This run uses the ASAP7 PDK with modified .lib files. The gates' delay, capacitance and power values were changed, so the results differ from those of the original ASAP7. The other PDK files (.lef, .gds, wire RC) are unchanged.

===== config.mk =====
export PLATFORM = asap7
export DESIGN_NAME = alu_seq_divider_flat
export DESIGN_NICKNAME = d
export VERILOG_FILES = /design/src/rtl/alu_pkg.sv /design/src/rtl/alu_seq_divider_if.sv /design/src/rtl/div_trial_sub.sv /design/src/rtl/alu_seq_divider.sv /design/src/flat_wrapper.sv
export SDC_FILE = /design/constraint.sdc
export NUM_CORES = 1
export LEC_CHECK = 0
export BC_NLDM_LIB_FILES = /design/modified/asap7sc7p5t_AO_RVT_FF_nldm_211120.lib /design/modified/asap7sc7p5t_INVBUF_RVT_FF_nldm_220122.lib /design/modified/asap7sc7p5t_OA_RVT_FF_nldm_211120.lib /design/modified/asap7sc7p5t_SIMPLE_RVT_FF_nldm_211120.lib /design/modified/asap7sc7p5t_SEQ_RVT_FF_nldm_220123.lib
export BUFFER_PORTS_ARGS = -buffer_cell BUFx4_ASAP7_75t_R
export CAP_MARGIN = 10
export CORE_UTILIZATION = 58
export CORNER = BC
export DETAILED_ROUTE_END_ITERATION = 10
export GPL_ROUTABILITY_DRIVEN = 0
export PLACE_DENSITY = 0.85
export SLEW_MARGIN = 40
export SYNTH_ARGS = -nofsm -noshare
export SYNTH_HDL_FRONTEND = slang
export SYNTH_SLANG_ARGS = --single-unit
export TNS_END_PERCENT = 10

===== constraint.sdc =====
# times in ps, capacitances in fF
create_clock -name iClk -period 540 [get_ports iClk]
set_input_delay 108 -clock iClk [delete_from_list [all_inputs] [get_ports iClk]]
set_output_delay 108 -clock iClk [all_outputs]
set_load 2 [all_outputs]

===== src/rtl/alu_pkg.sv =====
// Shared mALU definitions used by the sequential divider.
package alu_pkg;

    typedef enum logic [1:0] {
        StIdle = 2'd0,
        StBusy = 2'd1,
        StDone = 2'd2
    } div_state_e;

    localparam int unsigned DIV_WIDTH = 8;
    localparam logic [DIV_WIDTH-1:0] DIV0_QUOT = 8'hFF;

endpackage


===== src/rtl/alu_seq_divider_if.sv =====
// Start/valid handshake and result bus between ALU control and the divider.
interface alu_seq_divider_if
    import alu_pkg::*;
#(
    parameter int unsigned WIDTH = DIV_WIDTH
) ();

    logic             iStart;
    logic [WIDTH-1:0] iDividend;
    logic [WIDTH-1:0] iDivisor;
    logic             oBusy;
    logic             oValid;
    logic [WIDTH-1:0] oQuotient;
    logic [WIDTH-1:0] oRemainder;
    logic             oDivByZero;
    logic             ZeroFlag;

    modport master (
        output iStart, iDividend, iDivisor,
        input  oBusy, oValid, oQuotient, oRemainder, oDivByZero, ZeroFlag
    );

    modport slave (
        input  iStart, iDividend, iDivisor,
        output oBusy, oValid, oQuotient, oRemainder, oDivByZero, ZeroFlag
    );

endinterface


===== src/rtl/div_trial_sub.sv =====
// Ripple-borrow trial subtractor: diff_o = s_i - d_i, borrow_o set when s_i < d_i.
module div_trial_sub #(
    parameter int unsigned Width = 9
) (
    input  logic [Width-1:0] s_i,
    input  logic [Width-1:0] d_i,
    output logic [Width-1:0] diff_o,
    output logic             borrow_o
);

    logic [Width:0] b;

    assign b[0] = 1'b0;

    for (genvar i = 0; i < Width; i++) begin : g_stage
        assign diff_o[i] = s_i[i] ^ d_i[i] ^ b[i];
        assign b[i+1]    = (~s_i[i] & d_i[i]) | (~(s_i[i] ^ d_i[i]) & b[i]);
    end

    assign borrow_o = b[Width];

endmodule


===== src/rtl/alu_seq_divider.sv =====
// Sequential unsigned restoring divider: one quotient bit per clock, start/valid handshake.
module alu_seq_divider
    import alu_pkg::*;
#(
    parameter int unsigned WIDTH = DIV_WIDTH,
    parameter int unsigned CNT_W = 3
) (
    input logic              iClk,
    input logic              iRst_n,
    alu_seq_divider_if.slave bus
);

    div_state_e       state_q, state_d;
    logic [WIDTH:0]   rem_q, rem_d;
    logic [WIDTH-1:0] quo_q, quo_d;
    logic [WIDTH-1:0] div_q, div_d;
    logic [CNT_W-1:0] cnt_q, cnt_d;
    logic [WIDTH-1:0] res_quot_q, res_quot_d;
    logic [WIDTH-1:0] res_rem_q, res_rem_d;
    logic             busy_q, busy_d;
    logic             valid_q, valid_d;
    logic             dbz_q, dbz_d;

    logic [WIDTH:0]   shifted;
    logic [WIDTH:0]   trial;
    logic             borrow;

    // Partial remainder is one bit wider so the shifted value (up to 2*D-1) never overflows.
    assign shifted = {rem_q[WIDTH-1:0], quo_q[WIDTH-1]};

    div_trial_sub #(
        .Width (WIDTH + 1)
    ) u_trial_sub (
        .s_i      (shifted),
        .d_i      ({1'b0, div_q}),
        .diff_o   (trial),
        .borrow_o (borrow)
    );

    always_comb begin
        state_d    = state_q;
        rem_d      = rem_q;
        quo_d      = quo_q;
        div_d      = div_q;
        cnt_d      = cnt_q;
        res_quot_d = res_quot_q;
        res_rem_d  = res_rem_q;
        dbz_d      = dbz_q;
        valid_d    = 1'b0;

        unique case (state_q)
            StIdle: begin
                if (bus.iStart) begin
                    if (bus.iDivisor != '0) begin
                        rem_d   = '0;
                        quo_d   = bus.iDividend;
                        div_d   = bus.iDivisor;
                        cnt_d   = '0;
                        state_d = StBusy;
                    end else begin
                        res_quot_d = WIDTH'(DIV0_QUOT);
                        res_rem_d  = bus.iDividend;
                        dbz_d      = 1'b1;
                        valid_d    = 1'b1;
                        state_d    = StDone;
                    end
                end
            end
            StBusy: begin
                rem_d = borrow ? shifted : trial;
                quo_d = {quo_q[WIDTH-2:0], ~borrow};
                cnt_d = cnt_q + 1'b1;
                if (cnt_q == CNT_W'(WIDTH - 1)) begin
                    res_quot_d = quo_d;
                    res_rem_d  = rem_d[WIDTH-1:0];
                    dbz_d      = 1'b0;
                    valid_d    = 1'b1;
                    state_d    = StDone;
                end
            end
            StDone:  state_d = StIdle;
            default: state_d = StIdle;
        endcase

        busy_d = (state_d != StIdle);
    end

    always_ff @(posedge iClk or negedge iRst_n) begin
        if (!iRst_n) begin
            state_q    <= StIdle;
            rem_q      <= '0;
            quo_q      <= '0;
            div_q      <= '0;
            cnt_q      <= '0;
            res_quot_q <= '0;
            res_rem_q  <= '0;
            busy_q     <= 1'b0;
            valid_q    <= 1'b0;
            dbz_q      <= 1'b0;
        end else begin
            state_q    <= state_d;
            rem_q      <= rem_d;
            quo_q      <= quo_d;
            div_q      <= div_d;
            cnt_q      <= cnt_d;
            res_quot_q <= res_quot_d;
            res_rem_q  <= res_rem_d;
            busy_q     <= busy_d;
            valid_q    <= valid_d;
            dbz_q      <= dbz_d;
        end
    end

    // A kept remainder is always below the divisor, so its top bit stays clear.
    rem_msb_clear: assert property (@(posedge iClk) disable iff (!iRst_n) rem_q[WIDTH] == 1'b0);

    assign bus.oBusy      = busy_q;
    assign bus.oValid     = valid_q;
    assign bus.oQuotient  = res_quot_q;
    assign bus.oRemainder = res_rem_q;
    assign bus.oDivByZero = dbz_q;
    assign bus.ZeroFlag   = (res_quot_q == '0);

endmodule

===== src/flat_wrapper.sv =====
// flat-port wrapper written by rule: the top's interface ports become plain ports
module alu_seq_divider_flat import alu_pkg::*;
#(
    parameter int unsigned WIDTH = DIV_WIDTH,
    parameter int unsigned CNT_W = 3
)
  (iClk, iRst_n, bus_iStart, bus_iDividend, bus_iDivisor, bus_oBusy, bus_oValid, bus_oQuotient, bus_oRemainder, bus_oDivByZero, bus_ZeroFlag);
  alu_seq_divider_if #(.WIDTH(WIDTH)) bus_i ();
  input logic iClk;
  input logic iRst_n;
  input wire logic [$bits(bus_i.iStart)-1:0] bus_iStart;
  input wire logic [$bits(bus_i.iDividend)-1:0] bus_iDividend;
  input wire logic [$bits(bus_i.iDivisor)-1:0] bus_iDivisor;
  output wire logic [$bits(bus_i.oBusy)-1:0] bus_oBusy;
  output wire logic [$bits(bus_i.oValid)-1:0] bus_oValid;
  output wire logic [$bits(bus_i.oQuotient)-1:0] bus_oQuotient;
  output wire logic [$bits(bus_i.oRemainder)-1:0] bus_oRemainder;
  output wire logic [$bits(bus_i.oDivByZero)-1:0] bus_oDivByZero;
  output wire logic [$bits(bus_i.ZeroFlag)-1:0] bus_ZeroFlag;
  assign bus_i.iStart = bus_iStart;
  assign bus_i.iDividend = bus_iDividend;
  assign bus_i.iDivisor = bus_iDivisor;
  assign bus_oBusy = bus_i.oBusy;
  assign bus_oValid = bus_i.oValid;
  assign bus_oQuotient = bus_i.oQuotient;
  assign bus_oRemainder = bus_i.oRemainder;
  assign bus_oDivByZero = bus_i.oDivByZero;
  assign bus_ZeroFlag = bus_i.ZeroFlag;
  alu_seq_divider #(.WIDTH(WIDTH), .CNT_W(CNT_W)) u_core (.iClk(iClk), .iRst_n(iRst_n), .bus(bus_i));
endmodule

===== asap7_excerpts/config.mk =====
# Excerpt of asap7/config.mk
# The design's config.mk overrides what is set with ?=.
export DONT_USE_CELLS          = *x1p*_ASAP7* *xp*_ASAP7*
export DONT_USE_CELLS          += SDF* ICG*
export MIN_ROUTING_LAYER       ?= M2
export MIN_CLK_ROUTING_LAYER   ?= M4
export MAX_ROUTING_LAYER       ?= M7

===== asap7_excerpts/tech.lef =====
# Excerpt of asap7/lef/asap7_tech_1x_201209.lef
LAYER M1
  TYPE ROUTING ;
  DIRECTION VERTICAL ;
  PITCH 0.036 ;
  WIDTH 0.018 ;
END M1
LAYER M2
  TYPE ROUTING ;
  DIRECTION HORIZONTAL ;
  WIDTH 0.018 ;
  PITCH 0.045 0.036 ;
END M2
LAYER M3
  TYPE ROUTING ;
  DIRECTION VERTICAL ;
  PITCH 0.036 ;
  WIDTH 0.018 ;
END M3
LAYER M4
  TYPE ROUTING ;
  DIRECTION HORIZONTAL ;
  PITCH 0.048 ;
  WIDTH 0.024 ;
END M4
LAYER M5
  TYPE ROUTING ;
  DIRECTION VERTICAL ;
  PITCH 0.048 ;
  WIDTH 0.024 ;
END M5
LAYER M6
  TYPE ROUTING ;
  DIRECTION HORIZONTAL ;
  PITCH 0.064 ;
  WIDTH 0.032 ;
END M6
LAYER M7
  TYPE ROUTING ;
  DIRECTION VERTICAL ;
  PITCH 0.064 ;
  WIDTH 0.032 ;
  TYPE ROUTING ;
  DIRECTION VERTICAL ;
END M7
# Excerpt of asap7/lef/asap7sc7p5t_28_R_1x_220121a.lef
SITE asap7sc7p5t
  CLASS CORE ;
  SIZE 0.054 BY 0.270 ;
END asap7sc7p5t

===== asap7_excerpts/setRC.tcl =====
# Excerpt of asap7/setRC.tcl
# Resistance in kohm and capacitance in fF, per um of wire. Final timing uses extracted values instead.
set_layer_rc -layer M2 -resistance 4.62311E-02 -capacitance 1.84542E-01
set_layer_rc -layer M3 -resistance 3.63251E-02 -capacitance 1.53955E-01
set_layer_rc -layer M4 -resistance 2.03083E-02 -capacitance 1.89434E-01
set_layer_rc -layer M5 -resistance 1.93005E-02 -capacitance 1.71593E-01
set_layer_rc -layer M6 -resistance 1.18619E-02 -capacitance 1.76146E-01
set_layer_rc -layer M7 -resistance 1.25311E-02 -capacitance 1.47030E-01
set_wire_rc -signal -resistance 3.23151E-02 -capacitance 1.73323E-01
set_wire_rc -clock -resistance 5.13971E-02 -capacitance 1.44549E-01

===== asap7_excerpts/modified/cells.lib =====
/* modified .lib (not the original values) */
/* Excerpt of the modified library that the flow read. Cells: for some kinds of gate, the type with
   the most total area after synthesis (run 1). It also covers part of the worst setup path after
   synthesis (run 1). Delay tables are given for some arcs of that path, cut to the rows and columns
   near its slews and loads. Where several tables fit an arc's edges, the slowest sets its delay;
   tables that set no delay on this path are left out. The other tables are samples, cut to their
   first index points. Units and nominal conditions, the same in each file, are given once.
   Everything else is left out. */
/* /design/modified/asap7sc7p5t_AO_RVT_FF_nldm_211120.lib (modified) */
library (asap7sc7p5t_AO_RVT_FF_nldm_211120) {
  delay_model : table_lookup;
  capacitive_load_unit (1,ff);
  leakage_power_unit : "1pW";
  time_unit : "1ps";
  voltage_unit : "1V";
  nom_voltage : 0.77;
  lu_table_template (delay_template_7x7_x1) {
    variable_1 : input_net_transition;
    variable_2 : total_output_net_capacitance;
  }
  power_lut_template (power_template_7x7_x1) {
    variable_1 : input_transition_time;
    variable_2 : total_output_net_capacitance;
  }
  cell (AO21x1_ASAP7_75t_R) {
    area : 0.08748;
    leakage_power () {
      value : 63.1516;
    }
    pin (Y) {
      direction : output;
      function : "(A1 * A2) + (B)";
      timing () {
        related_pin : "A2";
        timing_sense : positive_unate;
        timing_type : combinational;
        cell_rise (delay_template_7x7_x1) {
          index_1 ("5, 10, 20");
          index_2 ("0.72, 1.44");
          values ( \
            "15.7359, 18.6193", \
            "17.4917, 20.3712", \
            "20.248, 23.1979" \
          );
        }
      }
      internal_power () {
        related_pin : "B";
        when : "(!A1 * !A2)";
        rise_power (power_template_7x7_x1) {
          index_1 ("5, 10");
          index_2 ("0.72, 1.44, 2.88");
          values ( \
            "0.163178, 0.170854, 0.177512", \
            "0.155342, 0.161659, 0.16855" \
          );
        }
      }
    }
    pin (A1) {
      direction : input;
      capacitance : 0.589008;
    }
    pin (A2) {
      direction : input;
      capacitance : 0.602464;
    }
    pin (B) {
      direction : input;
      capacitance : 0.60274;
    }
  }
}
/* /design/modified/asap7sc7p5t_INVBUF_RVT_FF_nldm_220122.lib (modified) */
library (asap7sc7p5t_INVBUF_RVT_FF_nldm_211120) {
  lu_table_template (delay_template_7x7_x1) {
    variable_1 : input_net_transition;
    variable_2 : total_output_net_capacitance;
  }
  cell (BUFx2_ASAP7_75t_R) {
    area : 0.0729;
    leakage_power () {
      value : 136.556;
    }
    pin (Y) {
      direction : output;
      function : "A";
      timing () {
        related_pin : "A";
        timing_sense : positive_unate;
        timing_type : combinational;
        cell_rise (delay_template_7x7_x1) {
          index_1 ("20, 40");
          index_2 ("5.76, 11.52");
          values ( \
            "35.0052, 46.5638", \
            "40.6631, 52.3321" \
          );
        }
      }
    }
    pin (A) {
      direction : input;
      capacitance : 0.715532;
    }
  }
  cell (INVx1_ASAP7_75t_R) {
    area : 0.04374;
    leakage_power () {
      value : 29.6807;
    }
    pin (Y) {
      direction : output;
      function : "!A";
      timing () {
        related_pin : "A";
        timing_sense : negative_unate;
        timing_type : combinational;
        cell_fall (delay_template_7x7_x1) {
          index_1 ("20, 40, 80");
          index_2 ("1.44, 2.88, 5.76");
          values ( \
            "9.55059, 13.4974, 19.9742", \
            "12.2357, 17.5726, 25.6149", \
            "15.5335, 22.5797, 33.4893" \
          );
        }
      }
    }
    pin (A) {
      direction : input;
      capacitance : 0.670042;
    }
  }
}
/* /design/modified/asap7sc7p5t_OA_RVT_FF_nldm_211120.lib (modified) */
library (asap7sc7p5t_OA_RVT_FF_nldm_211120) {
  lu_table_template (delay_template_7x7_x1) {
    variable_1 : input_net_transition;
    variable_2 : total_output_net_capacitance;
  }
  power_lut_template (power_template_7x7_x1) {
    variable_1 : input_transition_time;
    variable_2 : total_output_net_capacitance;
  }
  cell (OA21x2_ASAP7_75t_R) {
    area : 0.10206;
    leakage_power () {
      value : 97.0823;
    }
    pin (Y) {
      direction : output;
      function : "(A1 * B) + (A2 * B)";
      internal_power () {
        related_pin : "B";
        when : "(!A1 * A2)";
        rise_power (power_template_7x7_x1) {
          index_1 ("5, 10, 20");
          index_2 ("1.44, 2.88");
          values ( \
            "0.205623, 0.215139", \
            "0.200036, 0.20892", \
            "0.195532, 0.201889" \
          );
        }
      }
    }
    pin (A1) {
      direction : input;
      capacitance : 0.556521;
    }
    pin (A2) {
      direction : input;
      capacitance : 0.583641;
    }
    pin (B) {
      direction : input;
      capacitance : 0.572689;
    }
  }
  cell (OA31x2_ASAP7_75t_R) {
    area : 0.2187;
    pin (Y) {
      direction : output;
      function : "(A1 * B1) + (A2 * B1) + (A3 * B1)";
      timing () {
        related_pin : "A3";
        timing_sense : positive_unate;
        timing_type : combinational;
        cell_rise (delay_template_7x7_x1) {
          index_1 ("10, 20, 40");
          index_2 ("1.44, 2.88");
          values ( \
            "29.4591, 33.5147", \
            "33.6881, 37.7211", \
            "40.2414, 44.3457" \
          );
        }
      }
    }
    pin (A1) {
      direction : input;
      capacitance : 0.879173;
    }
    pin (A2) {
      direction : input;
      capacitance : 0.883049;
    }
    pin (A3) {
      direction : input;
      capacitance : 1.04282;
    }
    pin (B1) {
      direction : input;
      capacitance : 0.500548;
    }
  }
}
/* /design/modified/asap7sc7p5t_SIMPLE_RVT_FF_nldm_211120.lib (modified) */
library (asap7sc7p5t_SIMPLE_RVT_FF_nldm_250407) {
  lu_table_template (delay_template_7x7) {
    variable_1 : input_net_transition;
    variable_2 : total_output_net_capacitance;
  }
  cell (AND2x2_ASAP7_75t_R) {
    area : 0.08748;
    cell_leakage_power : 97.7868;
    leakage_power () {
      value : 97.7868;
    }
    pin (Y) {
      direction : output;
      function : "(A * B)";
      timing () {
        related_pin : "B";
        timing_sense : positive_unate;
        timing_type : combinational;
        cell_fall (delay_template_7x7) {
          index_1 ("20, 40");
          index_2 ("1.44, 2.88, 5.76");
          values ( \
            "23.2743, 26.0371, 30.7996", \
            "29.2387, 32.1763, 37.059" \
          );
        }
      }
    }
    pin (A) {
      direction : input;
      capacitance : 0.695598;
    }
    pin (B) {
      direction : input;
      capacitance : 0.709724;
    }
  }
  cell (FAx1_ASAP7_75t_R) {
    area : 0.20412;
    cell_leakage_power : 165.79;
    leakage_power () {
      value : 165.79;
    }
    pin (CON) {
      direction : output;
      function : "(!A * !B) + (!A * !CI) + (!B * !CI)";
      timing () {
        related_pin : "CI";
        timing_sense : negative_unate;
        timing_type : combinational;
        when : "(!A * B)";
        cell_rise (delay_template_7x7) {
          index_1 ("10, 20, 40");
          index_2 ("0.72, 1.44, 2.88, 5.76");
          values ( \
            "12.9632, 16.3625, 22.9968, 36.0318", \
            "15.6443, 19.0284, 25.6695, 38.7521", \
            "20.0427, 24.1578, 31.1939, 44.2827" \
          );
        }
      }
    }
    pin (SN) {
      direction : output;
      function : "(A * B * !CI) + (A * !B * CI) + (!A * B * CI) + (!A * !B * !CI)";
    }
    pin (A) {
      direction : input;
      capacitance : 2.6154;
    }
    pin (B) {
      direction : input;
      capacitance : 2.86973;
    }
    pin (CI) {
      direction : input;
      capacitance : 2.11365;
    }
  }
  cell (NAND2x1_ASAP7_75t_R) {
    area : 0.08748;
    cell_leakage_power : 93.4692;
    leakage_power () {
      value : 93.4692;
    }
    pin (Y) {
      direction : output;
      function : "(!A) + (!B)";
      timing () {
        related_pin : "B";
        timing_sense : negative_unate;
        timing_type : combinational;
        cell_rise (delay_template_7x7) {
          index_1 ("20, 40");
          index_2 ("2.88, 5.76, 11.52");
          values ( \
            "14.8477, 21.5158, 34.6576", \
            "19.6071, 27.4224, 40.6375" \
          );
        }
      }
    }
    pin (A) {
      direction : input;
      capacitance : 1.14372;
    }
    pin (B) {
      direction : input;
      capacitance : 1.14538;
    }
  }
  cell (NOR2x1_ASAP7_75t_R) {
    area : 0.08748;
    cell_leakage_power : 75.2316;
    leakage_power () {
      value : 75.2316;
    }
    pin (Y) {
      direction : output;
      function : "(!A * !B)";
      timing () {
        related_pin : "A";
        timing_sense : negative_unate;
        timing_type : combinational;
        cell_rise (delay_template_7x7) {
          index_1 ("5, 10");
          index_2 ("0.72, 1.44");
          values ( \
            "6.93307, 8.86336", \
            "8.1784, 10.1703" \
          );
        }
      }
    }
    pin (A) {
      direction : input;
      capacitance : 0.969602;
    }
    pin (B) {
      direction : input;
      capacitance : 0.982729;
    }
  }
  cell (OR4x1_ASAP7_75t_R) {
    area : 0.10206;
    cell_leakage_power : 94.9232;
    leakage_power () {
      value : 94.9232;
    }
    pin (Y) {
      direction : output;
      function : "(A) + (B) + (C) + (D)";
      timing () {
        related_pin : "A";
        timing_sense : positive_unate;
        timing_type : combinational;
        cell_rise (delay_template_7x7) {
          index_1 ("5, 10, 20");
          index_2 ("0.72, 1.44, 2.88");
          values ( \
            "12.9891, 15.671, 20.7008", \
            "14.8451, 17.5302, 22.5746", \
            "17.4034, 20.1421, 25.2294" \
          );
        }
      }
    }
    pin (A) {
      direction : input;
      capacitance : 0.571529;
    }
    pin (B) {
      direction : input;
      capacitance : 0.533871;
    }
    pin (C) {
      direction : input;
      capacitance : 0.532731;
    }
    pin (D) {
      direction : input;
      capacitance : 0.548485;
    }
  }
  cell (TIEHIx1_ASAP7_75t_R) {
    area : 0.04374;
    cell_leakage_power : 1.15025;
    leakage_power () {
      value : 1.15025;
    }
    pin (H) {
      direction : output;
      function : "1";
    }
  }
  cell (XNOR2x2_ASAP7_75t_R) {
    area : 0.16038;
    cell_leakage_power : 115.774;
    leakage_power () {
      value : 115.774;
    }
    pin (Y) {
      direction : output;
      function : "(A * B) + (!A * !B)";
      timing () {
        related_pin : "A";
        timing_sense : non_unate;
        timing_type : combinational;
        cell_rise (delay_template_7x7) {
          index_1 ("5, 10, 20");
          index_2 ("1.44, 2.88, 5.76");
          values ( \
            "22.1868, 24.6129, 28.9686", \
            "23.423, 25.8549, 30.2063", \
            "25.5868, 28.0156, 32.3782" \
          );
        }
      }
    }
    pin (A) {
      direction : input;
      capacitance : 1.27704;
    }
    pin (B) {
      direction : input;
      capacitance : 1.19692;
    }
  }
}
/* /design/modified/asap7sc7p5t_SEQ_RVT_FF_nldm_220123.lib (modified) */
library (asap7sc7p5t_SEQ_RVT_FF_nldm_220123) {
  lu_table_template (delay_template_7x7) {
    variable_1 : input_net_transition;
    variable_2 : total_output_net_capacitance;
  }
  power_lut_template (passive_power_template_7x1) {
    variable_1 : input_transition_time;
  }
  cell (DFFASRHQNx1_ASAP7_75t_R) {
    area : 0.37908;
    leakage_power () {
      value : 165.884;
    }
    pin (QN) {
      direction : output;
      function : "IQN";
      timing () {
        related_pin : "CLK";
        timing_sense : non_unate;
        timing_type : rising_edge;
        cell_fall (delay_template_7x7) {
          index_1 ("5, 10");
          index_2 ("2.88, 5.76");
          values ( \
            "64.5241, 77.8181", \
            "66.6464, 79.9364" \
          );
        }
      }
    }
    pin (CLK) {
      direction : input;
      capacitance : 0.427679;
      internal_power () {
        when : "(!D * !RESETN * !SETN * !QN)";
        rise_power (passive_power_template_7x1) {
          index_1 ("5, 10, 20");
          values ( \
            "0.51513, 0.507676, 0.500457" \
          );
        }
      }
    }
    pin (D) {
      direction : input;
      capacitance : 0.529915;
    }
    pin (RESETN) {
      direction : input;
      capacitance : 0.682473;
    }
    pin (SETN) {
      direction : input;
      capacitance : 0.989791;
    }
    ff (IQN,IQNN) {
      clear : "!SETN";
      clocked_on : "CLK";
      next_state : "!D";
      preset : "!RESETN";
    }
  }
}

Results with the modified .lib:
After elaboration in Yosys (flattened, before gate mapping)
Index checks and enable logic that the tools add are counted.
W data, S select, Z words.
Storage, ports and cells
  bits of input ports: 19
  logic and storage cells: 110
  output and inout bits: 20
  flip-flop bits (word level): 48
Cells by class
  equal/unequal tests: 6
  add/sub/neg operators: 1
  bitwise gates (word level): 55
  reduce and logical (&&, ||, !) cells: 8
  muxes and demuxes: 30
Operators by type and width (number)
  $mux W8: 11
  $pmux W8 S2: 4
  $not A1 Y1: 17
  $and A1 B1 Y1: 16
  $xor A1 B1 Y1: 15
  $logic_not A8 Y1: 1
  $reduce_bool A8 Y1: 1
  $or A1 B1 Y1: 7
  $mux W1: 6
  $mux W2: 3
  $mux W3: 2
  $pmux W3 S2: 1
  $reduce_and A3 Y1: 2
  $ne A2 B1 Y1 const B: 2
  $ne A2 B2 Y1 const B: 2
  $pmux W1 S2: 2
  $pmux W2 S2: 1
  $reduce_and A4 Y1: 1
  $reduce_bool A2 Y1: 2
  $add A3 B1 Y3 const B: 1
  $eq A3 B3 Y1 const B: 1
  $eq A2 B1 Y1 const B: 1
  $logic_not A2 Y1: 1

Longest topological paths before layout
Gate-level depths: netlist (run 1).
  depth in word-level cells: 20
  mapped depth: 19
  gate-level depth less buffers: 18

Cells and area by module
From an unflattened synthesis (run 1), not the netlist that was laid out.
Unflattened totals
  cell total of the unflattened synthesis: 285
  area total of the unflattened synthesis: 39.439 um^2
By module, submodules not included
  alu_seq_divider: area each 36.727 um^2, cells an instance 258, seq. area each 17.817 um^2, times used 1
  div_trial_sub: area each 2.712 um^2, cells an instance 27, seq. area each 0.000 um^2, times used 1

Worst setup path after synthesis (run 1)
Ideal clock, no wire load.
  kind: register -> register
  start: reg u_core.quo_q[7]
  end: reg u_core.res_rem_q[3], in the netlist u_core.bus.oRemainder[3]
  library setup time: 20.5 ps
  clock period less this slack: 432.4 ps
  cell stages (with the launch flop): 19
  arrival time: 411.9 ps
  path buffers: 1
  slack: 107.6 ps
  data required time: 519.5 ps
  cells stage by stage: DFFASRHQNx1 AND2x2 FAx1 INVx1 FAx1 INVx1 FAx1 INVx1 FAx1 INVx1 FAx1 INVx1 FAx1 FAx1 NAND2x1 BUFx2 AND2x2 OA31x2 AO21x1
On the way
  longest elaborated chain between the ends: 20
  elaborated cells on any way between the ends: 21
  classes of those cells: 3 x mux; 18 x bitwise
RTL lines
  start, declared: line alu_seq_divider.sv:15  | logic [WIDTH-1:0] quo_q, quo_d;
  start signal, assigned: line alu_seq_divider.sv:103  | quo_q <= quo_d;
  $not A1 Y1 *: line div_trial_sub.sv:17  | assign b[i+1] = (~s_i[i] & d_i[i]) | (~(s_i[i] ^ d_i[i]) & b[i]);
  $and A1 B1 Y1 * (2 in a row): line div_trial_sub.sv:17
  $or A1 B1 Y1 *: line div_trial_sub.sv:17
  $and A1 B1 Y1 *: line div_trial_sub.sv:17
  $or A1 B1 Y1 *: line div_trial_sub.sv:17
  $and A1 B1 Y1: line div_trial_sub.sv:17
  $or A1 B1 Y1: line div_trial_sub.sv:17
  $and A1 B1 Y1: line div_trial_sub.sv:17
  [3 not listed]
  $and A1 B1 Y1: line div_trial_sub.sv:17
  $or A1 B1 Y1: line div_trial_sub.sv:17
  $and A1 B1 Y1: line div_trial_sub.sv:17
  $or A1 B1 Y1: line div_trial_sub.sv:17
  $and A1 B1 Y1: line div_trial_sub.sv:17
  $mux W8 *: line alu_seq_divider.sv:70  | rem_d = borrow ? shifted : trial;
  $mux W8 *: line alu_seq_divider.sv:73  | if (cnt_q == CNT_W'(WIDTH - 1)) begin
  $pmux W8 S2 *: line alu_seq_divider.sv:51  | unique case (state_q)
  end signal, assigned: line alu_seq_divider.sv:107  | res_rem_q <= res_rem_d;
  end, declared: line alu_seq_divider.sv:19  | logic [WIDTH-1:0] res_rem_q, res_rem_d;
Every way passes the cells marked *; elsewhere a longest branch is shown, timed or not. The select of a mux whose other input is x is not followed.
A chain may end at the register's enable or synchronous reset.

Worst setup path after layout (run 1)
  start: reg u_core.quo_q[7]
  end: reg u_core.res_rem_q[1], in the netlist u_core.bus.oRemainder[1]
On the way
  longest elaborated chain between the ends: 20
  elaborated cells on any way between the ends: 21
  classes of those cells: 3 x mux; 18 x bitwise
RTL lines (line)
  $not A1 Y1 *: div_trial_sub.sv:17
  $and A1 B1 Y1 *: div_trial_sub.sv:17
  $and A1 B1 Y1: div_trial_sub.sv:17
  $or A1 B1 Y1: div_trial_sub.sv:17
  $and A1 B1 Y1: div_trial_sub.sv:17
  $or A1 B1 Y1: div_trial_sub.sv:17
  $and A1 B1 Y1: div_trial_sub.sv:17
  $or A1 B1 Y1: div_trial_sub.sv:17
  [4 not listed]
  $and A1 B1 Y1: div_trial_sub.sv:17
  $or A1 B1 Y1: div_trial_sub.sv:17
  $and A1 B1 Y1: div_trial_sub.sv:17
  $or A1 B1 Y1: div_trial_sub.sv:17
  $and A1 B1 Y1: div_trial_sub.sv:17
  $mux W8 *: alu_seq_divider.sv:70
  $mux W8 *: alu_seq_divider.sv:73
  $pmux W8 S2 *: alu_seq_divider.sv:51
Marked as above.

The excerpt's cells in the synthesized netlist (run 1)
Cells by type
  DFFASRHQNx1: number 47, area 17.817 um^2
  AO21x1: number 32, area 2.799 um^2
  OA21x2: number 24, area 2.449 um^2
  INVx1: number 44, area 1.925 um^2
  FAx1: number 7, area 1.429 um^2
  AND2x2: number 15, area 1.312 um^2
  OA31x2: number 6, area 1.312 um^2
  NOR2x1: number 13, area 1.137 um^2
  OR4x1: number 10, area 1.021 um^2
  BUFx2: number 7, area 0.510 um^2
  NAND2x1: number 5, area 0.437 um^2
  XNOR2x2: number 1, area 0.160 um^2
  TIEHIx1: number 1, area 0.044 um^2
  types not in the excerpt (15): number 48, area 5.365 um^2
  all cells: number 260, area 37.718 um^2

Cell delays on the worst setup path before layout (run 1)
Ideal clock, no wire load.
Start of the path
  kind: register -> register
  launch clock arrival: 0.0 ps
Arc by arc
  DFFASRHQNx1: pins CLK -> QN, transitions rise -> fall, input slew 0.0 ps, load capacitance 3.16 fF, cell delay 63.7 ps
  AND2x2: pins B -> Y, transitions fall -> fall, input slew 38.9 ps, load capacitance 2.11 fF, cell delay 30.3 ps
  FAx1: pins CI -> CON, transitions fall -> rise, input slew 12.2 ps, load capacitance 0.67 fF, cell delay 13.3 ps
  INVx1: pins A -> Y, transitions rise -> fall, input slew 28.5 ps, load capacitance 2.11 fF, cell delay 12.8 ps
  FAx1: pins CI -> CON, transitions fall -> rise, input slew 15.8 ps, load capacitance 0.67 fF, cell delay 14.3 ps
  INVx1: pins A -> Y, transitions rise -> fall, input slew 28.5 ps, load capacitance 2.11 fF, cell delay 12.8 ps
  FAx1: pins CI -> CON, transitions fall -> rise, input slew 15.8 ps, load capacitance 0.67 fF, cell delay 14.3 ps
  INVx1: pins A -> Y, transitions rise -> fall, input slew 28.5 ps, load capacitance 2.11 fF, cell delay 12.8 ps
  FAx1: pins CI -> CON, transitions fall -> rise, input slew 15.8 ps, load capacitance 0.67 fF, cell delay 14.3 ps
  INVx1: pins A -> Y, transitions rise -> fall, input slew 28.5 ps, load capacitance 2.11 fF, cell delay 12.8 ps
  FAx1: pins CI -> CON, transitions fall -> rise, input slew 15.8 ps, load capacitance 0.67 fF, cell delay 14.3 ps
  INVx1: pins A -> Y, transitions rise -> fall, input slew 28.6 ps, load capacitance 2.11 fF, cell delay 12.8 ps
  FAx1: pins CI -> CON, transitions fall -> rise, input slew 15.8 ps, load capacitance 2.11 fF, cell delay 21.0 ps
  FAx1: pins CI -> CON, transitions rise -> fall, input slew 40.5 ps, load capacitance 2.53 fF, cell delay 25.1 ps
  NAND2x1: pins B -> Y, transitions fall -> rise, input slew 33.7 ps, load capacitance 3.39 fF, cell delay 19.4 ps
  BUFx2: pins A -> Y, transitions rise -> rise, input slew 27.5 ps, load capacitance 8.62 fF, cell delay 42.9 ps
  AND2x2: pins B -> Y, transitions rise -> rise, input slew 42.7 ps, load capacitance 2.03 fF, cell delay 29.2 ps
  OA31x2: pins A3 -> Y, transitions rise -> rise, input slew 13.7 ps, load capacitance 0.60 fF, cell delay 28.7 ps
  AO21x1: pins A2 -> Y, transitions rise -> rise, input slew 11.2 ps, load capacitance 0.53 fF, cell delay 17.1 ps
At the end point
  arrival time: 411.9 ps
  data required time: 519.5 ps
  slack: 107.6 ps

Results with the modified .lib:
==> out/results.ini, run 1 <==
[yosys]
syn_area_um2=37.7
ys_ff_latch=47
yosys.area.top_type=DFFASRHQNx1
synthTopCellsByCount=DFFASRHQNx1, INVx1, AO21x1
ys_warn_count=1
ys_types=28
synth.top_cell.area_share_pct=47.2
ys_seq_area_share_pct=47.2
yosys-top-cells-area=DFFASRHQNx1, AO21x1, OA21x2
yosysMostFrequentCell=DFFASRHQNx1
avgSynthCellArea_um2=0.145
synth-async-reset-ratio_pct=100
synthFlopType=DFFASRHQNx1
synth_cells=260

[timing]
hold_ws_ps=49.1
setup_tns_ps=0
post-route-min-period_ps=443
hold_viol_final=0
worstMarginPinSlew_ps=156
final-setup-viol-count=0
fin_worst_skew_ps=6.18
max_slew_margin_pct=51.3
slew_viol_final=0
timing.fmax_ghz=2.26
rsz0062_at_grt=false
period_share_pct=82.1

[clock_tree]
post-cts-setup-buffer-count=0
cts_htree_levels=2
holdBufCountCts=0
cts_buffers=5
clock_latency_ps=65
cts_root_buffer=BUFx2
clkSlewWorstSetupHoldPaths_ps=40
cts_buffer_depth=2
cts_tree=built
cts_resized=0
cts_num_sinks=47

[floorplan]
die-area_um2=101
rows=29
core_um2=62.6
die_h_um=10.1
start_util_pct=60.3
die_w_um=10.1
ios=39

[global_routing]
grt_pass1_wl_um=1150
grtUsageTotal_pct=8.90
grt_max_degree=48
overflow=0
grt_pass1_vias=2536

[worst_setup_path]
critPathMaxStageDelay_ps=78
crit_chain=AND2x2 > FAx1 > INVx1 > FAx1 > INVx1 > FAx1 > INVx1 > FAx1 > INVx1 > FAx1 > INVx1 > FAx1 > FAx1 > NAND2x1 > AND2x2 > OA31x2 > AO21x1
r2r-start=u_core.quo_q[7]
r2r-end=u_core.bus.oRemainder[1]
cp_top_family=adder cells
reg2reg_slack_ps=97
critPathKind=reg2reg
required_ps=586
cp_common_cell=FAx1
crit_fanout=14
cp-end-kind=register
crit_arrival_ps=489
cp-startpoint=u_core.quo_q[7]
r2r_cells=17
slowest_stage=DFFASRHQNx1
crit_buf_inv=5
worst_setup_path_start_kind=register

[power_and_ir_drop]
p_seq_share_pct=39.0
powerDensity_nw_per_um2=22800
p_leak_nw=22.3
peakVddDrop_mv=5.63
p_comb_share_pct=54.3
p_sw_w=0.000341
swShare_pct=33.5
intPower_w=0.000678
p_clk_share_pct=6.7

[place]
hpwl_um=526
placedInstanceArea_um2=44.1
port_buffers=38

[final_layout]
layout.nets=364
diodes=0
drive_above_1_share_pct=28.3
syn2layout_area_growth_pct=18.4
n_fill_cell=336
fin_util_pct=71.4
fin_area_um2=44.7

[drt]
drt-initial-drc-count=44
drt-total-wl_um=681
postRouteAntennaNets=0
routed_via_density=6.59
wl_per_cell_um=1.72
drc=0
vias=2617
firstDrtPassIters=4

[outcome]
status=finished, final reports clean

[run]
maxCapViolations=0

[worst_hold_path]
hold_path.class=in2async

[worst max path at each step]
| stage | end | slack, ps | cells after the start |
|---|---|---|---|
| 6_report | u_core.bus.oRemainder[1] | 97 | 17 |
| 5_1_grt | u_core.bus.oRemainder[1] | 81 | 17 |
| 4_1_cts | u_core.bus.oRemainder[1] | 97 | 17 |
| 3_5_place_dp | u_core.bus.oRemainder[1] | 107 | 17 |
| 3_3_place_gp | u_core.bus.oRemainder[1] | 115 | 17 |
| 2_1_floorplan | u_core.bus.oRemainder[3] | 108 | 18 |
[flip-flops by register name, indices dropped and copies added, names as in the netlist]
| signal | cells |
|---|---|
| u_core.bus.oQuotient | 8 |
| u_core.bus.oRemainder | 8 |
| u_core.div_q | 8 |
| u_core.quo_q | 8 |
| u_core.rem_q | 8 |
| u_core.cnt_q | 3 |
| u_core.state_q | 2 |
| u_core.bus.oBusy | 1 |
| u_core.bus.oDivByZero | 1 |
[area by class of cell]
class	instances	area, um2	area share, %
sequential	47	17.8	39.9
multi-input combinational	155	16.7	37.4
timing repair buffer	38	3.88	8.68
tie	47	2.06	4.60
inverter	44	1.92	4.31
tap	58	1.69	3.79
clock buffer	7	0.539	1.21
clock inverter	1	0.0437	0.0979
[cells by family (layout without fill, tap and decap cells)]
| logic type | Yosys count | count (layout) | synth area share, % |
|---|---|---|---|
| AO/OA/AOI/OAI | 82 | 82 | 24.2 |
| AND/OR/NAND/NOR | 65 | 65 | 15.9 |
| buffers and inverters | 57 | 90 | 8.31 |
| flip-flops | 47 | 47 | 47.2 |
| adder cells (fa/ha/maj) | 7 | 7 | 3.79 |
| other | 1 | 47 | 0.116 |
| XOR/XNOR | 1 | 1 | 0.425 |
[metal layers]
layer  up-vias  global-route usage [%]  wire (um)
M1         964                       -          -
M3         198                    19.0        349
M5           0                    2.32         20
M2        1430                    19.3        226
M4          25                    2.68         85
M6           0                       0          0
M7           -                       0          0
[power by group through the flow]
stage	logic (W)	clock network [W]	registers, W
3_3_place_gp	0.000546	0	0.000403
2_1_floorplan	0.000466	0	0.000395
5_1_grt	0.000576	0.0000716	0.000402
3_5_place_dp	0.000553	0	0.000405
4_1_cts	0.000554	0.0000682	0.000398
6_report	0.000554	0.0000681	0.000397
[cells in the final DEF, fill, tap and decap left out]
cell type,synthesis,layout
INVx1,44,45
AOI21x1,3,3
AND2x2,15,15
NAND2x2,1,1
OR2x2,1,1
OA211x2,2,2
XNOR2x2,1,1
BUFx4,0,38
AND3x2,1,1
FAx1,7,7
AO21x1,32,32
OR5x1,1,1
NOR2x1,13,13
OA21x2,24,24
AO32x1,1,1
NAND2x1,5,5
OAI21x1,6,6
DFFASRHQNx1,47,47
OR4x1,10,10
AND4x1,3,3
TIEHIx1,1,47
AND3x1,9,9
OR3x1,5,5
OAI22x1,8,8
BUFx3,3,2
BUFx2,7,5
AND5x1,1,1
OA31x2,6,6
[worst register-to-register path, stage delays in order (launching register included)]
cell	delay, ps
DFFASRHQNx1	78
AND2x2	31
FAx1	14
INVx1	13
FAx1	15
INVx1	13
FAx1	15
INVx1	13
FAx1	15
INVx1	13
FAx1	15
INVx1	13
FAx1	22
FAx1	26
NAND2x1	41
AND2x2	36
OA31x2	31
AO21x1	20
[through the flow]
step	std cells	power (W)	setup slack, ps
5_1_grt	397	0.00105	81.2
4_1_cts	397	0.00102	97.3
3_3_place_gp	389	0.000948	115
3_5_place_dp	389	0.000957	107
2_1_floorplan	306	0.000861	108
6_report	397	0.00102	96.5
No activity file was read; power rests on OpenSTA's default activity.
==> run 2, diff against run 1 <==
- CORE_UTILIZATION: 58 -> 52
- PLACE_DENSITY: 0.85 -> 0.8
- clock period: 540 -> 380 ps (I/O delays scaled with it)
Results with the modified .lib:
==> run 2 against run 1 <==
The flow now finishes with violations (setup timing). Power is 47% higher. Sequential share of layout area down 0.83 points. Setup slack lost 130 ps. Register-to-register slack got worse by 130 ps. Critical path depth is 1 higher. Via count fell by 0.38%. Maximum frequency is 6.7% higher. Routed wire length shrank 1.2%. Combinational power rose by 47%. First-iteration DRC count is 25% higher. Utilization shrank 7.1 points. Critical endpoint is now u_core.bus.oRemainder[3]. Largest power group unchanged.
==> out/results.ini, run 2 (synthesis gave the netlist of run 1 again) <==
[outcome]
status=finished with violations
violations=setup timing

[worst_setup_path]
r2r-end=u_core.bus.oRemainder[3]
critPathMaxStageDelay_ps=67  ; -11 ps
critPathKind=reg2reg
cp-end-kind=register
crit_chain=INVx1 > AND2x2 > FAx1 > INVx1 > FAx1 > INVx1 > FAx1 > INVx1 > FAx1 > INVx1 > FAx1 > INVx1 > FAx1 > FAx1 > NAND2x2 > AND2x2 > OA31x2 > AO21x1
cp-startpoint=u_core.div_q[0]
cp_common_cell=FAx1
reg2reg_slack_ps=-36  ; -132 ps
cp_num_cells=18  ; +1
r2r_cells=18  ; +1
crit_fanout=7  ; -7
slowest_stage=DFFASRHQNx1
worst_setup_path_start_kind=register
endpoint=u_core.bus.oRemainder[3]
r2r-start=u_core.div_q[0]
crit_arrival_ps=461  ; -28 ps
required_ps=426  ; -160 ps
crit_buf_inv=6  ; +1
cp_top_family=adder cells

[power_and_ir_drop]
finalPower_w=0.00150  ; +47%
p_leak_nw=23.6  ; +5.8%
powerDensity_nw_per_um2=32800  ; +44%
p_sw_w=0.000492  ; +44%
peakVddDrop_mv=6.88  ; +22%
p_comb_share_pct=54.7  ; +0.4 points
swShare_pct=32.9  ; -0.60 points
p_seq_share_pct=37.3  ; -1.7 points
p_clk_share_pct=8.0  ; +1.3 points
intPower_w=0.00100  ; +48%

[timing]
max_slew_margin_pct=51.7  ; +0.38 points
worstMarginPinSlew_ps=155  ; -1.22 ps
post-route-min-period_ps=416  ; -27.8 ps
period_share_pct=109  ; +27 points
rsz0062_at_grt=true
hold_viol_final=0  ; unchanged
fin_ws_ps=-35.7  ; -132 ps
slew_viol_final=0  ; unchanged
timing.fmax_ghz=2.41  ; +6.7%
fin_worst_skew_ps=5.15  ; -1.03 ps
final-setup-viol-count=18  ; +18

[final_layout]
layout.nets=371  ; +1.9%
instances_no_fill=408  ; +2.8%
diodes=0  ; unchanged
drive_above_1_share_pct=30.1  ; +1.7 points
mostFrequentLayoutCells=DFFASRHQNx1, TIEHIx1, INVx1
syn2layout_area_growth_pct=21.0

[floorplan]
die-area_um2=111  ; +9.2%
ios=39  ; unchanged
die_w_um=10.5  ; +4.5%
start_util_pct=53.2  ; -7.1 points
die_h_um=10.5  ; +4.5%
rows=31  ; +6.9%
core_um2=71.0  ; +13%

[place]
pre_cts_slack_ps=-40.2  ; -147 ps
hpwl_um=511  ; -2.8%
dp_cells=399  ; +2.6%
port_buffers=38  ; unchanged

[drt]
drt-initial-drc-count=55  ; +25%
drc=0  ; unchanged
drt-total-wl_um=673  ; -1.2%
vias=2607  ; -0.38%
postRouteAntennaNets=0  ; unchanged
firstDrtPassIters=4  ; unchanged
routed_via_density=6.39  ; -3.1%
wl_per_cell_um=1.65  ; -3.8%

[worst_hold_path]
hold_path.class=in2async

[clock_tree]
cts_buffers=5  ; unchanged
cts_htree_levels=2  ; unchanged
post-cts-setup-buffer-count=0  ; unchanged
cts_tree=built
clkSlewWorstSetupHoldPaths_ps=40  ; about the same
cts_root_buffer=BUFx2
cts_num_sinks=47  ; unchanged
clock_latency_ps=63  ; about the same
cts_buffer_depth=2  ; unchanged

[global_routing]
grtUsageTotal_pct=7.88  ; -1.0 points
grt_max_degree=48  ; unchanged
overflow=0  ; unchanged
grt_pass1_wl_um=1120  ; -2.5%
grt_pass1_vias=2376  ; -6.3%

[run]
maxCapViolations=0  ; unchanged

## run 2: changes by cell type in the layout (fill, tap and decap cells not counted)
cell	previous run	this run
BUFx3	2	7
NAND2x2	1	2
BUFx12	0	1
INVx1	45	44
INVx2	0	1
## run 2: area by class of cell
class                           count  area (um2)
Inverter                           44        1.92
Fill cell                         375        25.3
Clock buffer                        7       0.685
Tie cell                           47        2.06
Sequential cell                    47        17.8
Timing Repair Buffer               44        4.40
Tap cell                           62        1.81
Clock inverter                      1      0.0583
Multi-Input combinational cell    156        16.9
## run 2: power groups by stage
stage	registers [W]	clock network (W)	logic, W
5_1_grt	0.000565	0.000126	0.000853
3_3_place_gp	0.000565	0	0.000802
4_1_cts	0.000558	0.000122	0.000818
3_5_place_dp	0.000566	0	0.000809
6_report	0.000558	0.000120	0.000817
2_1_floorplan	0.000561	0	0.000672
## run 2: worst min path at each step
stage	from	end	slack (ps)	depth (start not counted)
detailed placement	u_core.bus.oDivByZero	u_core.bus.oDivByZero	55	1
global route	iRst_n	u_core.bus.oRemainder[0]	23	1
global placement	u_core.bus.oDivByZero	u_core.bus.oDivByZero	54	1
finish	iRst_n	u_core.bus.oRemainder[0]	22	1
floorplan	u_core.bus.oDivByZero	u_core.bus.oDivByZero	52	1
CTS	iRst_n	u_core.bus.oRemainder[3]	23	1
## run 2: metrics by stage
| step | setup TNS, ps | hold slack [ps] | utilization [%] | cell area, um2 |
|---|---|---|---|---|
| floorplan | -267 | 52.3 | - | 39.8 |
| global placement | -406 | 54.1 | 63.0 | 44.7 |
| detailed placement | -474 | 55.0 | 63.0 | 44.7 |
| CTS | -428 | 23.0 | 64.3 | 45.6 |
| global route | -695 | 23.0 | 64.3 | 45.6 |
| finish | -429 | 22.4 | 64.3 | 45.6 |
## run 2: timing repair
item / 4_1_cts / 5_1_grt
setup endpoints to repair: 17 / 18
gates resized for setup: 1 / 0
pin swaps: 1 / 0
cloned: 1 / 0
hold buffers: 0 / 0
## run 2: per-layer routing
metal | vias to the layer above | track usage [%] | part of all wire [%] | wire [um]
M1 | 979 | - | - | -
M2 | 1422 | 18.3 | 36 | 244
M3 | 179 | 15.7 | 49 | 331
M4 | 27 | 1.98 | 11 | 74
M5 | 0 | 2.60 | 3.3 | 22
M6 | 0 | 0 | 0 | 0
M7 | - | 0 | 0 | 0
==> run 3, diff against run 2 <==
- CORE_MARGIN: default -> 0.5
Results with the modified .lib:
==> run 3 against run 2 <==
The run still ends with setup timing unresolved. Worst hold slack got worse by 1.9 ps. Final area shrank 0.16%. Power fell by 0.47%. Die area down 18%. First-iteration DRC count shrank 45%. Cell count fell by 0.25%. Via count rose by 0.12%. Clock power down 6%. Non-clock buffer count unchanged. Sequential power about the same. Critical path depth stayed put. Critical path type unchanged. Largest power group unchanged.
==> out/results.ini, run 3 (synthesis gave the netlist of run 1 again) <==
[floorplan]
die_h_um=9.52  ; -9.5%
ios=39  ; unchanged
core_um2=70.5  ; -0.64%
rows=31  ; unchanged
die-area_um2=90.6  ; -18%
die_w_um=9.52  ; -9.5%
start_util_pct=53.5  ; +0.34 points

[worst_setup_path]
cp-end-kind=register
cp_common_cell=FAx1
crit_fanout=7  ; unchanged
slowest_stage=DFFASRHQNx1
critPathKind=reg2reg
r2r-end=u_core.bus.oRemainder[3]
r2r_cells=18  ; unchanged
worst_setup_path_start_kind=register
r2r-start=u_core.div_q[0]
crit_arrival_ps=459  ; -2 ps
cp_top_family=adder cells
crit_chain=INVx1 > AND2x2 > FAx1 > INVx1 > FAx1 > INVx1 > FAx1 > INVx1 > FAx1 > INVx1 > FAx1 > INVx1 > FAx1 > FAx1 > NAND2x2 > AND2x2 > OA31x2 > AO21x1
required_ps=424  ; about the same
reg2reg_slack_ps=-35  ; about the same
critPathMaxStageDelay_ps=68  ; about the same
crit_buf_inv=6  ; unchanged

[clock_tree]
cts_htree_levels=2  ; unchanged
cts_tree=built
clock_latency_ps=64  ; about the same
clkSlewWorstSetupHoldPaths_ps=41  ; +2 ps
cts_buffer_depth=2  ; unchanged
holdBufCountCts=0  ; unchanged
cts_root_buffer=BUFx2
cts_buffers=5  ; unchanged
cts_num_sinks=47  ; unchanged

[global_routing]
grt_max_degree=48  ; unchanged
grtUsageTotal_pct=9.57  ; +1.7 points
grt.busiest_layer=M2
grt_use_m4_pct=1.98  ; -0.0032 points
m3_usage_pct=19.7  ; +3.9 points
grt_pass1_vias=2396  ; +0.84%
grt_pass1_wl_um=1090  ; -2.6%
overflow=0  ; unchanged
use_m2_pct=22.7  ; +4.4 points

[power_and_ir_drop]
finalPower_w=0.00149  ; -0.47%
p_comb_share_pct=54.9  ; +0.2 points
swShare_pct=33.0  ; +0.17 points
p_clk_share_pct=7.6  ; -0.4 points
p_sw_w=0.000492  ; about the same
powerDensity_nw_per_um2=32700  ; -0.31%
intPower_w=0.000996  ; -0.73%
p_leak_nw=23.5  ; -0.37%
peakVddDrop_mv=7.24  ; +5.2%
p_seq_share_pct=37.5  ; +0.2 points

[timing]
worstMarginPinSlew_ps=153  ; -1.64 ps
fin_worst_skew_ps=6.37  ; +1.22 ps
period_share_pct=109  ; -0.22 points
final-setup-viol-count=18  ; unchanged
setup_tns_ps=-409  ; +20.0 ps
post-route-min-period_ps=415  ; -0.851 ps
timing.fmax_ghz=2.41  ; +0.21%
fin_ws_ps=-34.8  ; +0.851 ps
slew_viol_final=0  ; unchanged
hold_viol_final=0  ; unchanged
rsz0062_at_grt=true
max_slew_margin_pct=52.2  ; +0.51 points

[final_layout]
drive_above_1_share_pct=29.9  ; -0.20 points
n_fill_cell=400  ; +6.7%
syn2layout_area_growth_pct=20.8
layout.nets=371  ; unchanged
mostFrequentLayoutCells=DFFASRHQNx1, TIEHIx1, INVx1
diodes=0  ; unchanged

[outcome]
violations=setup timing
status=finished with violations

[run]
maxCapViolations=0  ; unchanged

[drt]
routed_via_density=6.41  ; +0.36%
drt-total-wl_um=656  ; -2.5%
firstDrtPassIters=4  ; unchanged
vias=2610  ; +0.12%
drt-initial-drc-count=30  ; -45%
drc=0  ; unchanged
wl_per_cell_um=1.61  ; -2.3%
postRouteAntennaNets=0  ; unchanged

[place]
hpwl_um=496  ; -2.9%
port_buffers=38  ; unchanged

[worst_hold_path]
hold_path.class=in2async

[run 3: cell count changes in the layout (fill, tap and decap cells not counted), sizes merged]
cell  delta
BUF      -1
[run 3: layer usage]
layer / up-vias / wire, um
M7: - / 0
M6: 0 / 0
M5: 0 / 17
M4: 20 / 69
M3: 172 / 336
M2: 1440 / 232
M1: 978 / -
[run 3: worst register-to-register path: cells and delay by family, from the launching register on]
kind	cells	stage delay, ps
DFF	1	68
buffers and inverters	6	76
AOI/OAI and AO/OA	2	48
and+or+nand+nor	3	75
adders and majority gates	7	130
[run 3: layout make-up]
cell class	instances	area [um2]	area share (%)
clock buffers	6	0.598	1.31
well taps	62	1.81	3.97
inverters	44	1.92	4.23
tie cells	47	2.06	4.51
repair buffers	44	4.40	9.67
clock inverters	1	0.0729	0.160
multi-input cells	156	16.9	37.0
flip-flops and latches	47	17.8	39.1
[run 3: worst max-delay path by stage]
stage | start | slack [ps] | endpoint | depth (start not counted)
5_1_grt | u_core.div_q[0] | -52 | u_core.bus.oRemainder[3] | 18
2_1_floorplan | u_core.quo_q[7] | -37 | u_core.bus.oRemainder[5] | 18
3_3_place_gp | u_core.div_q[0] | -34 | u_core.bus.oRemainder[2] | 18
3_5_place_dp | u_core.div_q[0] | -39 | u_core.bus.oRemainder[1] | 18
6_report | u_core.div_q[0] | -35 | u_core.bus.oRemainder[3] | 18
4_1_cts | u_core.div_q[0] | -35 | u_core.bus.oRemainder[1] | 18
[run 3: what timing repair did]
| item | in CTS | in global routing |
|---|---|---|
| hold endpoints to repair | 0 | 0 |
| endpoints found under the setup margin | 17 | 18 |
| pin swaps | 3 | 0 |
| setup buffers | 0 | 0 |
| gates cloned | 1 | 0 |
| resized for setup | 1 | 0 |
[run 3: power groups by stage]
| stage | logic, W | registers, W | clock network (W) |
|---|---|---|---|
| global placement | 0.000801 | 0.000564 | 0 |
| global route | 0.000847 | 0.000563 | 0.000118 |
| CTS | 0.000817 | 0.000558 | 0.000114 |
| floorplan | 0.000672 | 0.000561 | 0 |
| finish | 0.000817 | 0.000558 | 0.000113 |
| detailed placement | 0.000808 | 0.000566 | 0 |
[run 3: metrics by stage]
step / cells / setup slack, ps / hold WS (ps) / utilization, % / area, um2
floorplan: 306 / -37.1 / 52.3 / - / 39.8
global placement: 399 / -34.3 / 54.0 / 63.4 / 44.7
detailed placement: 399 / -38.7 / 54.4 / 63.4 / 44.7
CTS: 407 / -35.2 / 22.5 / 64.6 / 45.5
global route: 407 / -51.9 / 23.9 / 64.6 / 45.5
finish: 407 / -34.8 / 20.5 / 64.6 / 45.5
